--- src/rtl/hamming_serial_encoder.sv ---
// Serial Hamming/SECDED encoder: K data bits in, N-bit codeword out.
// Parity is accumulated on the fly; position 0 carries overall parity.
module hamming_serial_encoder #(
  parameter int M          = 4,
  parameter bit EXT_PARITY = 1'b1
) (
  input  logic clk,
  input  logic rst_n,
  input  logic in_data,
  input  logic in_valid,
  output logic in_ready,
  output logic out_data,
  output logic out_valid,
  input  logic out_ready,
  output logic out_last,
  output logic busy
);

  localparam int N = 1 << M;
  localparam int K = N - M - 1;
  localparam logic [M-1:0] LAST_D = M'(K - 1);
  localparam logic [M-1:0] LAST_O = M'(N - 1);

  typedef enum logic [1:0] {
    S_LOAD,
    S_FINAL,
    S_SEND
  } state_t;

  state_t         r_state;
  state_t         w_next;
  logic [N-1:0]   r_cw;
  logic [M-1:0]   r_par;
  logic           r_ovl;
  logic [M-1:0]   r_didx;
  logic [M-1:0]   r_idx;
  logic [M-1:0]   w_pos;
  logic           w_load;
  logic           w_send;

  // Maps a data index to its codeword position, skipping 0 and powers of two.
  function automatic logic [M-1:0] f_pos(input logic [M-1:0] idx);
    logic [M-1:0] r;
    int           c;
    r = '0;
    c = 0;
    for (int q = 3; q < N; q++) begin
      if ((q & (q - 1)) != 0) begin
        if (c == int'(idx)) r = M'(q);
        c++;
      end
    end
    return r;
  endfunction

  assign w_pos  = f_pos(r_didx);
  assign w_load = (r_state == S_LOAD);
  assign w_send = (r_state == S_SEND);

  assign in_ready  = w_load;
  assign out_valid = w_send;
  assign out_data  = w_send & r_cw[r_idx];
  assign out_last  = w_send & (r_idx == LAST_O);
  assign busy      = ~w_load;

  // State register.
  always_ff @(posedge clk) begin
    if (!rst_n) r_state <= S_LOAD;
    else        r_state <= w_next;
  end

  // Next-state decode: load K bits, one finalise cycle, then stream N bits.
  always_comb begin
    w_next = r_state;
    unique case (r_state)
      S_LOAD:  if (in_valid && r_didx == LAST_D) w_next = S_FINAL;
      S_FINAL: w_next = S_SEND;
      S_SEND:  if (out_ready && r_idx == LAST_O) w_next = S_LOAD;
      default: w_next = S_LOAD;
    endcase
  end

  // Codeword assembly, parity accumulation and output indexing.
  always_ff @(posedge clk) begin
    if (!rst_n) begin
      r_cw   <= '0;
      r_par  <= '0;
      r_ovl  <= 1'b0;
      r_didx <= '0;
      r_idx  <= '0;
    end else begin
      unique case (r_state)
        S_LOAD: begin
          if (in_valid) begin
            r_cw[w_pos] <= in_data;
            for (int i = 0; i < M; i++)
              r_par[i] <= r_par[i] ^ (in_data & w_pos[i]);
            r_ovl  <= r_ovl ^ in_data;
            r_didx <= (r_didx == LAST_D) ? '0 : r_didx + 1'b1;
          end
        end
        S_FINAL: begin
          for (int i = 0; i < M; i++)
            r_cw[1 << i] <= r_par[i];
          r_cw[0] <= EXT_PARITY ? (^r_par ^ r_ovl) : 1'b0;
          r_idx   <= '0;
        end
        S_SEND: begin
          if (out_ready) begin
            if (r_idx == LAST_O) begin
              r_cw   <= '0;
              r_par  <= '0;
              r_ovl  <= 1'b0;
              r_didx <= '0;
              r_idx  <= '0;
            end else begin
              r_idx <= r_idx + 1'b1;
            end
          end
        end
        default: ;
      endcase
    end
  end

endmodule

--- config.mk ---
export PLATFORM = asap7
export DESIGN_NAME = hamming_serial_encoder
export DESIGN_NICKNAME = d
export VERILOG_FILES = /design/src/rtl/hamming_serial_encoder.sv
export SDC_FILE = /design/constraint.sdc
export NUM_CORES = 1
export LEC_CHECK = 0
export BUFFER_PORTS_ARGS = -buffer_cell BUFx2_ASAP7_75t_R
export CAP_MARGIN = 5
export CORE_ASPECT_RATIO = 1.4
export CORE_MARGIN = 3
export CORE_UTILIZATION = 55
export CORNER = WC
export DETAILED_ROUTE_END_ITERATION = 8
export GPL_TIMING_DRIVEN = 0
export PLACE_DENSITY_LB_ADDON = 0.1
export SYNTH_ARGS = -nofsm -noshare
export SYNTH_HDL_FRONTEND = slang
export SYNTH_SLANG_ARGS = --single-unit
--- constraint.sdc ---
# times in ps, capacitances in fF
create_clock -name clk -period 440 [get_ports clk]
set_input_delay 22 -clock clk [delete_from_list [all_inputs] [get_ports clk]]
set_output_delay 22 -clock clk [all_outputs]
set_load 1 [all_outputs]
--- asap7_excerpts/config.mk ---
# From asap7/config.mk (excerpt)
# The design's config.mk overrides what is set with ?=.
export DONT_USE_CELLS          = *x1p*_ASAP7* *xp*_ASAP7*
export DONT_USE_CELLS          += SDF* ICG*
export PLACE_DENSITY ?= 0.60
export MIN_ROUTING_LAYER       ?= M2
export MIN_CLK_ROUTING_LAYER   ?= M4
export MAX_ROUTING_LAYER       ?= M7
--- asap7_excerpts/tech.lef ---
# From asap7/lef/asap7_tech_1x_201209.lef (excerpt)
LAYER M2
  TYPE ROUTING ;
  DIRECTION HORIZONTAL ;
  WIDTH 0.018 ;
  PITCH 0.045 0.036 ;
END M2
LAYER M3
  TYPE ROUTING ;
  DIRECTION VERTICAL ;
  PITCH 0.036 ;
  WIDTH 0.018 ;
END M3
LAYER M4
  TYPE ROUTING ;
  DIRECTION HORIZONTAL ;
  PITCH 0.048 ;
  WIDTH 0.024 ;
END M4
LAYER M5
  TYPE ROUTING ;
  DIRECTION VERTICAL ;
  PITCH 0.048 ;
  WIDTH 0.024 ;
END M5
LAYER M6
  TYPE ROUTING ;
  DIRECTION HORIZONTAL ;
  PITCH 0.064 ;
  WIDTH 0.032 ;
END M6
LAYER M7
  TYPE ROUTING ;
  DIRECTION VERTICAL ;
  PITCH 0.064 ;
  WIDTH 0.032 ;
  TYPE ROUTING ;
  DIRECTION VERTICAL ;
END M7
# From asap7/lef/asap7sc7p5t_28_R_1x_220121a.lef (excerpt)
SITE asap7sc7p5t
  CLASS CORE ;
  SIZE 0.054 BY 0.270 ;
END asap7sc7p5t
--- asap7_excerpts/setRC.tcl ---
# From asap7/setRC.tcl (excerpt)
# kohm/um and fF/um, for estimates until the routed wires are extracted.
set_layer_rc -layer M2 -resistance 4.62311E-02 -capacitance 1.84542E-01
set_layer_rc -layer M3 -resistance 3.63251E-02 -capacitance 1.53955E-01
set_layer_rc -layer M4 -resistance 2.03083E-02 -capacitance 1.89434E-01
set_layer_rc -layer M5 -resistance 1.93005E-02 -capacitance 1.71593E-01
set_layer_rc -layer M6 -resistance 1.18619E-02 -capacitance 1.76146E-01
set_layer_rc -layer M7 -resistance 1.25311E-02 -capacitance 1.47030E-01
set_wire_rc -signal -resistance 3.23151E-02 -capacitance 1.73323E-01
set_wire_rc -clock -resistance 5.13971E-02 -capacitance 1.44549E-01
--- asap7_excerpts/cells.lib ---
/* An excerpt, not the whole library; the values are those that the flow read. Cells: for some kinds
   of gate, the type with the most total area after synthesis of run 1. Some cells of the worst
   setup path after layout of run 1 are included. Delay tables are given for some arcs of that path.
   All files have the units and conditions of the first. Everything else is left out. */
/* asap7/lib/NLDM/asap7sc7p5t_OA_RVT_SS_nldm_211120.lib.gz */
library (asap7sc7p5t_OA_RVT_SS_nldm_211120) {
  delay_model : table_lookup;
  capacitive_load_unit (1,ff);
  leakage_power_unit : "1pW";
  time_unit : "1ps";
  voltage_unit : "1V";
  input_threshold_pct_fall : 50;
  input_threshold_pct_rise : 50;
  nom_temperature : 100;
  nom_voltage : 0.63;
  output_threshold_pct_fall : 50;
  output_threshold_pct_rise : 50;
  slew_lower_threshold_pct_fall : 10;
  slew_lower_threshold_pct_rise : 10;
  slew_upper_threshold_pct_fall : 90;
  slew_upper_threshold_pct_rise : 90;
  operating_conditions (PVT_0P63V_100C) {
    process : 1;
    temperature : 100;
    voltage : 0.63;
  }
  cell (OA21x2_ASAP7_75t_R) {
    area : 0.10206;
    leakage_power () {
      value : 2495.68;
    }
    pin (Y) {
      direction : output;
      function : "(A1 * B) + (A2 * B)";
      max_capacitance : 92.16;
    }
    pin (A1) {
      direction : input;
      capacitance : 0.513005;
    }
    pin (A2) {
      direction : input;
      capacitance : 0.542924;
    }
    pin (B) {
      direction : input;
      capacitance : 0.531608;
    }
  }
}
/* asap7/lib/NLDM/asap7sc7p5t_SEQ_RVT_SS_nldm_220123.lib */
library (asap7sc7p5t_SEQ_RVT_SS_nldm_220123) {
  cell (DFFHQNx1_ASAP7_75t_R) {
    area : 0.2916;
    leakage_power () {
      value : 3148.24;
    }
    pin (QN) {
      direction : output;
      function : "IQN";
      max_capacitance : 46.08;
    }
    pin (CLK) {
      direction : input;
      capacitance : 0.446638;
    }
    pin (D) {
      direction : input;
      capacitance : 0.524726;
    }
    ff (IQN,IQNN) {
      clocked_on : "CLK";
      next_state : "!D";
    }
  }
}
/* asap7/lib/NLDM/asap7sc7p5t_SIMPLE_RVT_SS_nldm_211120.lib.gz */
library (asap7sc7p5t_SIMPLE_RVT_SS_nldm_211120) {
  lu_table_template (delay_template_7x7_x1) {
    variable_1 : input_net_transition;
    variable_2 : total_output_net_capacitance;
  }
  cell (AND2x2_ASAP7_75t_R) {
    area : 0.08748;
    leakage_power () {
      value : 2258.46;
    }
    pin (Y) {
      direction : output;
      function : "(A * B)";
      max_capacitance : 92.16;
    }
    pin (A) {
      direction : input;
      capacitance : 0.447496;
    }
    pin (B) {
      direction : input;
      capacitance : 0.490388;
    }
  }
  cell (NAND2x2_ASAP7_75t_R) {
    area : 0.1458;
    pin (Y) {
      direction : output;
      function : "(!A) + (!B)";
      max_capacitance : 92.16;
      timing () {
        related_pin : "B";
        timing_sense : negative_unate;
        timing_type : combinational;
        cell_rise (delay_template_7x7_x1) {
          index_1 ("5, 10, 20, 40, 80, 160, 320");
          index_2 ("1.44, 2.88, 5.76, 11.52, 23.04, 46.08, 92.16");
          values ( \
            "12.5531, 17.464, 26.9056, 45.491, 82.4488, 156.264, 303.832", \
            "14.2328, 19.1879, 28.5666, 47.2106, 84.1938, 158.037, 305.62", \
            "17.7064, 22.496, 32.0957, 50.7864, 87.796, 161.614, 309.143", \
            "23.2688, 29.5775, 39.4848, 58.0699, 95.0399, 168.9, 316.62", \
            "31.0298, 39.5017, 52.8463, 73.075, 109.878, 183.916, 331.318", \
            "41.5587, 53.3511, 71.7059, 99.4374, 140.659, 214.052, 361.348", \
            "56.8336, 72.1431, 97.1598, 135.037, 192.07, 276.073, 422.826" \
          );
        }
      }
    }
    pin (A) {
      direction : input;
      capacitance : 1.79122;
    }
    pin (B) {
      direction : input;
      capacitance : 1.91095;
    }
  }
  cell (OR4x1_ASAP7_75t_R) {
    area : 0.10206;
    pin (Y) {
      direction : output;
      function : "(A) + (B) + (C) + (D)";
      max_capacitance : 46.08;
      timing () {
        related_pin : "A";
        timing_sense : positive_unate;
        timing_type : combinational;
        cell_fall (delay_template_7x7_x1) {
          index_1 ("5, 10, 20, 40, 80, 160, 320");
          index_2 ("0.72, 1.44, 2.88, 5.76, 11.52, 23.04, 46.08");
          values ( \
            "50.1902, 56.5222, 66.5801, 83.3008, 112.865, 169.198, 280.721", \
            "50.6596, 56.9817, 67.0799, 83.7848, 113.391, 169.679, 281.2", \
            "52.3696, 58.6737, 68.78, 85.5284, 115.071, 171.416, 282.938", \
            "57.2389, 63.5329, 73.6193, 90.342, 119.919, 176.262, 287.793", \
            "67.2633, 73.7112, 83.9587, 100.724, 130.36, 186.675, 298.191", \
            "81.4114, 87.9599, 98.5347, 115.88, 146.335, 202.887, 314.39", \
            "102.339, 109.308, 120.295, 138.114, 168.306, 225.757, 337.953" \
          );
        }
      }
    }
    pin (A) {
      direction : input;
      capacitance : 0.553988;
    }
    pin (B) {
      direction : input;
      capacitance : 0.50988;
    }
    pin (C) {
      direction : input;
      capacitance : 0.505853;
    }
    pin (D) {
      direction : input;
      capacitance : 0.524946;
    }
  }
}
---- Cells and area after synthesis of run 1, for the excerpt's cell types ----
cells by type
  cell type                      count  area (µm²)
  DFFHQNx1                       31     9.040
  OA21x2                         18     1.837
  AND2x2                         19     1.662
  NAND2x2                        1      0.146
  OR4x1                          1      0.102
  types not in the excerpt (25)  170    15.878
  total                          240    28.664

---- Worst setup path after layout of run 1, arc by arc ----
With extracted wires. A load is pins plus wire; the timer also models wire resistance, so a delay can differ from the table's value at that load.
start of the path
  path kind ............................... flip-flop to flip-flop
  clock arrival at the launching flip-flop .. 76.7 ps
arc by arc
  cell type  pins       transitions   wire delay to the input (ps)  slew at the input (ps)  fanout  load (fF)  arc delay (ps)  arrival at the output (ps)
  DFFHQNx1   CLK -> QN  rise -> fall  0.0                           48.6                    1       1.19       88.9            165.5
  BUFx6f     A -> Y     fall -> fall  0.1                           36.5                    5       7.03       38.6            204.2
  BUFx6f     A -> Y     fall -> fall  1.7                           21.0                    4       3.51       29.8            235.7
  OR4x1      A -> Y     fall -> fall  0.3                           13.4                    2       1.37       56.9            292.9
  OR4x2      B -> Y     fall -> fall  0.2                           29.6                    6       6.25       91.8            384.9
  NAND2x2    B -> Y     fall -> rise  1.2                           54.7                    3       2.35       30.6            416.6
  BUFx6f     A -> Y     rise -> rise  0.1                           33.8                    7       6.01       34.5            451.3
  AND4x1     B -> Y     rise -> rise  0.1                           21.0                    1       0.57       43.4            494.8
  OA21x2     A2 -> Y    rise -> rise  0.0                           21.3                    1       0.56       31.3            526.2
at the end point
  data arrival time ....................... 526.2 ps
  data required time ...................... 496.0 ps
  setup slack ............................. -30.2 ps

==> results of run 1 <==
## layout make-up
cell class                      instances  area [sq um]
Fill cell                             269         15.67
Tap cell                               60         1.750
Multi-Input combinational cell        164         17.15
Clock buffer                            8        0.6707
Buffer                                 15         1.560
Inverter                               26         1.166
Sequential cell                        31         9.040
Timing Repair Buffer                   22         1.983
## worst reg2reg max path, stage by stage (launching register included)
cell and delay (ps):
DFFHQNx1 89, BUFx6f 39, BUFx6f 31, OR4x1 57
OR4x2 92, NAND2x2 32, BUFx6f 35, AND4x1 44
OA21x2 31
## registers in the layout (all words and copies together) (netlist names)
| name | count |
|---|---|
| r_cw | 16 |
| r_idx | 4 |
| r_ovl | 1 |
| r_state | 2 |
| r_didx | 4 |
| r_par | 4 |
## per-stage QoR
stage / area (sq um) / std cells
after floorplan: 28.69 / 240
after global placement: 31.10 / 309
after detailed placement: 31.10 / 309
after CTS: 32.92 / 324
after global routing: 33.32 / 326
final: 33.32 / 326
## layer usage
layer	vias to the layer above	track usage (%)	wire length, um
M1	874	-	-
M2	1145	7.627	208
M3	110	8.642	304
M4	12	1.185	39
M5	0	1.187	15
M6	0	0	0
M7	-	0	0
## cell usage in the layout, fill, tap and decap left out, types with 2 or more instances in the layout
| master | Yosys | routed |
|---|---|---|
| INVx1 | 26 | 24 |
| OR2x2 | 4 | 4 |
| AO32x1 | 6 | 6 |
| OAI21x1 | 4 | 4 |
| AO22x1 | 2 | 2 |
| DFFHQNx1 | 31 | 31 |
| OR3x1 | 9 | 9 |
| BUFx6f | 1 | 7 |
| OA21x2 | 18 | 18 |
| BUFx4f | 1 | 3 |
| AND3x1 | 9 | 9 |
| AND5x1 | 2 | 2 |
| BUFx2 | 15 | 27 |
| XNOR2x2 | 8 | 8 |
| NAND2x2 | 1 | 2 |
| AND4x1 | 8 | 8 |
| AND2x2 | 19 | 17 |
| INVx2 | 0 | 2 |
| NOR2x1 | 8 | 8 |
| OA211x2 | 12 | 12 |
| AOI21x1 | 10 | 10 |
| NAND2x1 | 18 | 17 |
| AO21x1 | 19 | 18 |
| BUFx3 | 2 | 7 |
| AND2x4 | 0 | 2 |
## cell families after synthesis
family | count (synthesis) | share of synthesized area [%]
DFF | 31 | 31.54
buffers and inverters | 45 | 9.308
xor gates and xnor gates | 9 | 5.036
AOI/OAI and AO/OA | 72 | 26.75
and+or+nand+nor | 83 | 27.37
## where the power goes
group	leakage [nW]	switching (mW)	internal (mW)
registers	79.3	0.00138	0.0674
clock network	9.43	0.0222	0.0172
logic	385	0.0101	0.0105
## worst max-delay path by stage
stage | start | end | slack, ps | cells past startpoint
after global routing | r_idx[0] | r_cw[3] | -40 | 8
after detailed placement | r_idx[0] | r_cw[3] | -24 | 7
after global placement | r_idx[1] | r_cw[3] | -24 | 7
after CTS | r_idx[0] | r_cw[6] | -30 | 8
after floorplan | r_idx[1] | r_cw[3] | -1 | 7
final | r_idx[0] | r_cw[6] | -30 | 8
## timing repair
item,in CTS,in global routing
gates resized for setup,17,6
pin swaps,17,20
endpoints found under the setup margin,19,22
setup buffers,10,3
==> impl_results.md, run 1 <==
- Status: complete, but fails checks
- Failing checks: negative setup slack
- Post-Syn Area: 28.66 sq um
- CTS tree: built
- Synth top cells by count: 31 x DFFHQNx1, 26 x INVx1, 19 x AND2x2, 19 x AO21x1
- Port bufs: 9
- Fin Hold WS: 8.756 ps
- Synth area leaders: DFFHQNx1 32%, OA21x2 6.4%, AND2x2 5.8%
- Sum Neg Setup Slack: -298.3 ps
- Hold Path End: r_idx[1]
- Fmax: 2127 MHz
- Path type of the worst min-delay path: input port to flop
- Cell accounting for the most synthesized area: DFFHQNx1
- Worst path slowest cell: OR4x2
- Synth top area share: 31.54%
- Synthesized area per cell: 0.1194 sq um
- Worst R2R Path Depth: 8
- Pre-antenna DRT Iters: 4
- Leakage power: 473.9 nW
- Seq/Total Area, Yosys: 31.54%
- Req. time, crit path: 496 ps
- Overflow after GRT: 0
- DRC viols: 0
- Worst-margin pin slew: 122.3 ps
- Share of cells above drive strength 1: 42.86%
- WP buf/inv: 3
- Most frequent CP cell: BUFx6f
- Nets: 270
- H-Tree Depth: 2
- Slowest cell delay on critical path: 92 ps
- Setup Viol. Count Final: 18
- Reg2reg end: r_cw[6]
- Clk pin slew, worst setup/hold paths: 49 ps
- DR vias: 2141
- Startpoint types: flop
- CTS buffer count: 5
- YS warnings: 1
- Worst r2r src: r_idx[0]
- Post-synth top flop: DFFHQNx1
- PnR worst setup slack: -30.19 ps
- Min Tclk post-route: 470.2 ps
- Clock root cell: BUFx2
- I/O Pins: 10
- Hold path depth: 3
- Cell Chain, Critical Path: BUFx6f, BUFx6f, OR4x1, OR4x2, NAND2x2, BUFx6f, AND4x1, OA21x2
- Worst slew margin: 61.78%
- Crit share post-route: 106.9%
- Wirelength, routed: 568 um
- VDD IR max: 1.162 mV
- Std cell rows: 30
- Sink Count: 31
- Hold path start: out_ready
- Core Box Area: 48.99 sq um
- Worst skew pair latency: 77 ps
- Chip Width: 12.10 um
- Area grow syn2layout: 16.23%
- Detail Route Antenna Nets: 0
- Initial DRC count: 37
- Final clock skew: 7.677 ps
- Max Cap Viol: 0
- Worst Path Max Fanout: 7
- Arr. time, crit path: 526 ps
- # hold bufs at CTS: 0
- Crit path max-delay family: simple AND/OR/NAND/NOR gates
- RSZ-0062 raised after global routing: yes
- Async set or reset register ratio after synthesis: 0%
- Via density: 6.567
- Detailed placer's ending HPWL: 420.6 um
- FF+latch count, synth: 31
- Crit end category: flop
- Fin. max-slew vios: 0
- Design Power: 0.1293 mW
- Pwr dens: 3881 nW/um^2
- Die area: 176.0 sq um
- Most common cell in the netlist: DFFHQNx1
- Yosys cell types: 30
- Antenna diodes: 0
- Routed length per instance: 1.742 um
- R2R setup slack: -30 ps
- Kind of critical path: flop to flop
- Tot GR Track Use: 3.892%
- Die Height: 14.54 um
- Initial core utilization: 58.51%
- Vias in the first global route: 1950
- Finished Core Util: 68.01%
- Routability Congestion: 0.4991
- Hold Vio Cnt, Final: 0
- First-pass GRT wire length: 909 um
- Cells after synthesis: 240
- Synthesized net count: 245
- CTS max path bufs: 2
- Largest net degree at the start of global routing: 11
- Post-place setup slack: -24.28 ps
(Power assumes the default switching activity.)
==> run 2: changes to the inputs <==
==> constraint.sdc (replaced) <==
# times in ps, capacitances in fF
create_clock -name clk -period 440 [get_ports clk]
set_input_delay 44 -clock clk [delete_from_list [all_inputs] [get_ports clk]]
set_output_delay 44 -clock clk [all_outputs]
set_load 1 [all_outputs]
==> impl_results.md, run 2 (synthesis gave the netlist of run 1 again) <==
- Routability Congestion: 0.4991 (unchanged)
- CTS tree: built
- Hold path start: out_ready
- Wirelength, routed: 563 um (-0.88%)
- Worst R2R Path Depth: 8 (unchanged)
- Crit share post-route: 109.9% (+3.0 points)
- VDD IR max: 1.160 mV (-0.15%)
- Design Power: 0.1296 mW (+0.25%)
- Worst slew margin: 62.13% (+0.34 points)
- Final clock skew: 7.416 ps (-0.2610 ps)
- DR vias: 2109 (-1.5%)
- Die Height: 14.54 um (unchanged)
- Fin. max-slew vios: 0 (unchanged)
- Initial DRC count: 32 (-14%)
- Path type of the worst min-delay path: input port to flop
- CTS buffer count: 5 (unchanged)
- R2R setup slack: -39 ps (-9 ps)
- Post-place setup slack: -29.06 ps (-4.782 ps)
- Antenna diodes: 0 (unchanged)
- Die area: 176.0 sq um (unchanged)
- First-pass GRT wire length: 919 um (+1.1%)
- Reg2reg end: r_cw[6]
- Core Box Area: 48.99 sq um (unchanged)
- Share of cells above drive strength 1: 42.59% (-0.27 points)
- Hold Path End: r_idx[1]
- PnR worst setup slack: -43.35 ps (-13.17 ps)
- Clk pin slew, worst setup/hold paths: 48 ps (about the same)
- Via density: 6.529 (-0.58%)
- Tot GR Track Use: 3.946% (+0.054 points)
- Max Cap Viol: 0 (unchanged)
- RSZ-0062 raised after global routing: yes
- Kind of critical path: flop to primary output
- Min Tclk post-route: 483.4 ps (+13.17 ps)
- Nets: 267 (-1.1%)
- # hold bufs at CTS: 0 (unchanged)
- DRC viols: 0 (unchanged)
- Pwr dens: 3901 nW/um^2 (+0.52%)
- Worst r2r src: r_idx[0]
- Pre-antenna DRT Iters: 3 (-1)
- Arr. time, crit path: 439 ps (-87 ps)
- Status: complete, but fails checks
- Largest net degree at the start of global routing: 11 (unchanged)
- Most common cell after layout, fill and taps aside: DFFHQNx1
- Max reg flops: 16 (unchanged)
- Initial core utilization: 58.51% (unchanged)
- Clock root cell: BUFx2
- Largest Register: r_cw
- Req. time, crit path: 396 ps (-100 ps)
- Routed length per instance: 1.743 um (about the same)
- Hold path depth: 3 (unchanged)
- I/O Pins: 10 (unchanged)
- Area grow syn2layout: 15.92%
- Vias in the first global route: 1953 (+0.15%)
- Crit end category: primary output
- Sink Count: 31 (unchanged)
- Startpoint types: flop
- Failing checks: negative setup slack
- Chip Width: 12.10 um (unchanged)
- Detailed placer's ending HPWL: 420.6 um (unchanged)
- Worst-margin pin slew: 121.2 ps (-1.099 ps)
- H-Tree Depth: 2 (unchanged)
- Fmax: 2069 MHz (-2.7%)
- Port bufs: 9 (unchanged)
- Leakage power: 468.7 nW (-1.1%)
- Most frequent cells in the layout: 31 x DFFHQNx1, 24 x BUFx2, 24 x INVx1, 18 x AO21x1, 18 x OA21x2
- Hold Vio Cnt, Final: 0 (unchanged)
- CTS max path bufs: 2 (unchanged)
- Std cell rows: 30 (unchanged)
- Setup Viol. Count Final: 18 (unchanged)
- Overflow after GRT: 0 (unchanged)
- Worst skew pair latency: 76 ps (about the same)
- Detail Route Antenna Nets: 0 (unchanged)
- Worst Path Max Fanout: 6 (-1)
[run 2: cell types whose count changed in the layout (fill, tap and decap cells not counted), sizes merged]
cell	change
BUF	-3
[run 2: what timing repair did]
| action | 4_1_cts | 5_1_grt |
|---|---|---|
| endpoints found under the hold margin | 0 | 0 |
| pin swaps | 24 | 18 |
| setup endpoints to repair | 19 | 24 |
| resized for setup | 25 | 6 |
| setup buffers | 10 | 3 |
[run 2: layout make-up]
cell class	instances	area [sq um]
plain buffers	12	1.341
fillers	269	15.76
repair buffers	22	2.041
multi-input cells	164	17.22
inverters	26	1.166
well taps	60	1.750
flip-flops and latches	31	9.040
clock buffers	8	0.6707
[run 2: metrics by stage]
stage / area (sq um) / hold WS, ps / TNS (ps) / util [%] / instances
2_1_floorplan: 28.69 / 78.63 / -1.138 / - / 240
3_3_place_gp: 31.10 / 98.27 / -168.5 / 63.48 / 309
3_5_place_dp: 31.10 / 99.49 / -166.1 / 63.48 / 309
4_1_cts: 33.10 / 28.80 / -401.1 / 67.56 / 324
5_1_grt: 33.23 / 24.25 / -652.5 / 67.83 / 323
6_report: 33.23 / 30.26 / -434.7 / 67.83 / 323
[run 2: critical path, cell delays in order, from the launching register on]
cell and delay, ps:
DFFHQNx1 88, BUFx6f 36, BUFx6f 29, NAND2x1 11, OA211x2 52, OR3x1 45
AND3x1 25, AO32x1 45, BUFx3 29
[run 2: worst max-delay path by stage]
stage,from,endpoint,cells past startpoint
final,r_idx[0],out_data,8
after global routing,r_idx[0],out_data,8
after CTS,r_idx[0],out_data,8
after detailed placement,r_state[1],out_data,8
after global placement,r_state[1],out_data,8
after floorplan,r_idx[1],r_cw[3],7
[run 2: where the power goes]
part / total [mW] / internal [mW] / switching (mW)
clock: 0.0392 / 0.0172 / 0.0220
combinational: 0.0215 / 0.0110 / 0.0102
sequential: 0.0689 / 0.0674 / 0.00137
[run 2: routing by layer]
layer / GRT usage, % / routed length (um)
M7: 0 / 0
M6: 0 / 0
M5: 1.187 / 15
M4: 1.185 / 39
M3: 8.813 / 302
M2: 7.704 / 205
==> run 3: changes to the inputs <==
==> constraint.sdc (replaced) <==
# times in ps, capacitances in fF
create_clock -name clk -period 440 [get_ports clk]
set_input_delay 66 -clock clk [delete_from_list [all_inputs] [get_ports clk]]
set_output_delay 66 -clock clk [all_outputs]
set_load 1 [all_outputs]
==> impl_results.md, run 3 (synthesis gave the netlist of run 1 again) <==
- Status: complete, but fails checks
- Failing checks: negative setup slack
- Placed instance area: 31.10 sq um (unchanged)
- VDD IR max: 1.096 mV (-5.5%)
- Setup Viol. Count Final: 25 (+7)
- Slowest cell delay on critical path: 88 ps (about the same)
- Worst slew margin: 61.99% (-0.13 points)
- Startpoint types: flop
- Final clock skew: 8.214 ps (+0.7979 ps)
- Most frequent CP cell: BUFx6f
- DRC viols: 0 (unchanged)
- Max Cap Viol: 0 (unchanged)
- Leakage power: 484.2 nW (+3.3%)
- Worst Path Max Fanout: 5 (-1)
- Initial DRC count: 29 (-9.4%)
- Most common cell after layout, fill and taps aside: DFFHQNx1
- M2 WL: 211 um (+2.9%)
- WP buf/inv: 3 (unchanged)
- Crit share post-route: 114.8% (+4.9 points)
- Post-place setup slack: -51.06 ps (-22.00 ps)
- Clock root cell: BUFx2
- CTS max path bufs: 2 (unchanged)
- Nets: 273 (+2.2%)
- M3 WL post-DR: 303 um (+0.33%)
- Vias in the first global route: 1959 (+0.31%)
- Worst-margin pin slew: 121.6 ps (+0.4253 ps)
- Detailed placer's ending HPWL: 420.6 um (unchanged)
- Tot GR Track Use: 3.946% (unchanged)
- Finished Core Util: 68.99% (+1.2 points)
- Crit path max-delay family: compound AO/OA/AOI/OAI gates
- Overflow after GRT: 0 (unchanged)
- Routability Congestion: 0.4991 (unchanged)
- Hold Vio Cnt, Final: 0 (unchanged)
- Core Box Area: 48.99 sq um (unchanged)
- RSZ-0062 raised after global routing: yes
- Die area: 176.0 sq um (unchanged)
- Req. time, crit path: 374 ps (-22 ps)
- Highest metal used: M5
- Die Height: 14.54 um (unchanged)
- Largest Register: r_cw
- Wirelength, routed: 568 um (+0.89%)
- M4 WL: 38 um (-2.6%)
- Path type of the worst min-delay path: input port to flop
- Largest net degree at the start of global routing: 11 (unchanged)
- First-pass GRT wire length: 921 um (+0.22%)
- Routed length per instance: 1.726 um (-0.95%)
- Crit end category: primary output
- I/O Pins: 10 (unchanged)
- Cell Chain, Critical Path: BUFx6f, BUFx6f, NAND2x1, OA211x2, OR3x1, AND3x1, AO32x1, BUFx3
- DR vias: 2129 (+0.95%)
- Share of cells above drive strength 1: 44.61% (+2.0 points)
- Worst path slowest cell: DFFHQNx1
- Kind of critical path: flop to primary output
- Port bufs: 9 (unchanged)
- Max reg flops: 16 (unchanged)
- Detail Route Antenna Nets: 0 (unchanged)
- Via density: 6.471 (-0.89%)
- Sink Count: 31 (unchanged)
- Worst skew pair latency: 77 ps (about the same)
- Min Tclk post-route: 505.0 ps (+21.65 ps)
- PnR worst setup slack: -65.01 ps (-21.65 ps)
- CTS tree: built
- Initial core utilization: 58.51% (unchanged)
- Fin area: 33.80 sq um (+1.7%)
- Pre-antenna DRT Iters: 3 (unchanged)
- Fmax: 1980 MHz (-4.3%)
- Arr. time, crit path: 439 ps (about the same)
- Antenna diodes: 0 (unchanged)
- CTS buffer count: 5 (unchanged)
- Clk pin slew, worst setup/hold paths: 49 ps (about the same)
- Fin. max-slew vios: 0 (unchanged)
- Most frequent cells in the layout: 31 x DFFHQNx1, 28 x BUFx2, 23 x INVx1, 18 x AO21x1, 18 x OA21x2
- Area grow syn2layout: 17.91%
- Sum Neg Setup Slack: -1044 ps (-609.2 ps)
- Std cell rows: 30 (unchanged)
- Chip Width: 12.10 um (unchanged)
- H-Tree Depth: 2 (unchanged)
- Pwr dens: 3829 nW/um^2 (-1.8%)
-- run 3: through the flow --
| step | power [mW] | instances | hold slack (ps) |
|---|---|---|---|
| 2_1_floorplan | 0.08795 | 240 | 94.06 |
| 3_3_place_gp | 0.09061 | 309 | 98.27 |
| 3_5_place_dp | 0.09075 | 309 | 99.49 |
| 4_1_cts | 0.1291 | 328 | 50.80 |
| 5_1_grt | 0.1334 | 329 | 45.49 |
| 6_report | 0.1294 | 329 | 52.19 |
-- run 3: final cells by class --
cell class / instances / area, sq um
inverters: 26 / 1.181
plain buffers: 18 / 1.677
flip-flops and latches: 31 / 9.040
multi-input cells: 164 / 17.34
repair buffers: 22 / 2.143
fillers: 269 / 15.19
well taps: 60 / 1.750
clock buffers: 8 / 0.6707
-- run 3: repair_timing --
action	4_1_cts	5_1_grt
hold buffers	0	0
setup buffers	12	1
hold endpoints to repair	0	0
pin swaps	21	13
setup endpoints to repair	19	26
gates resized for setup	23	11
-- run 3: worst register-to-register path: stages (launching register included) --
cell and delay (ps):
DFFHQNx1 89, BUFx6f 37, BUFx6f 29, BUFx2 32
OR4x1 58, OR4x2 93, NAND2x2 34, BUFx6f 36
AND4x1 43, OA21x2 32
-- run 3: where the power goes --
part	leakage, nW	internal [mW]	switching [mW]
registers	79.3	0.0674	0.00139
clock network	9.43	0.0172	0.0222
logic	395	0.0106	0.0101
total	484	0.0952	0.0337
-- run 3: final timing paths --
kind | from | to | slack (ps) | cells past startpoint
setup / recovery | r_idx[0] | out_data | -65 | 8
hold / removal | out_ready | r_idx[1] | 52 | 3
setup reg to reg | r_idx[0] | r_cw[6] | -64 | 9
hold reg to reg | r_cw[11] | r_cw[11] | 99 | 2
-- run 3: layer usage --
metal  vias to the layer above  GRT usage (%)
M1                         880              -
M3                         100          8.761
M6                           0              0
M5                           0          1.187
M2                        1134          7.762
M7                           -              0
M4                          15          1.185
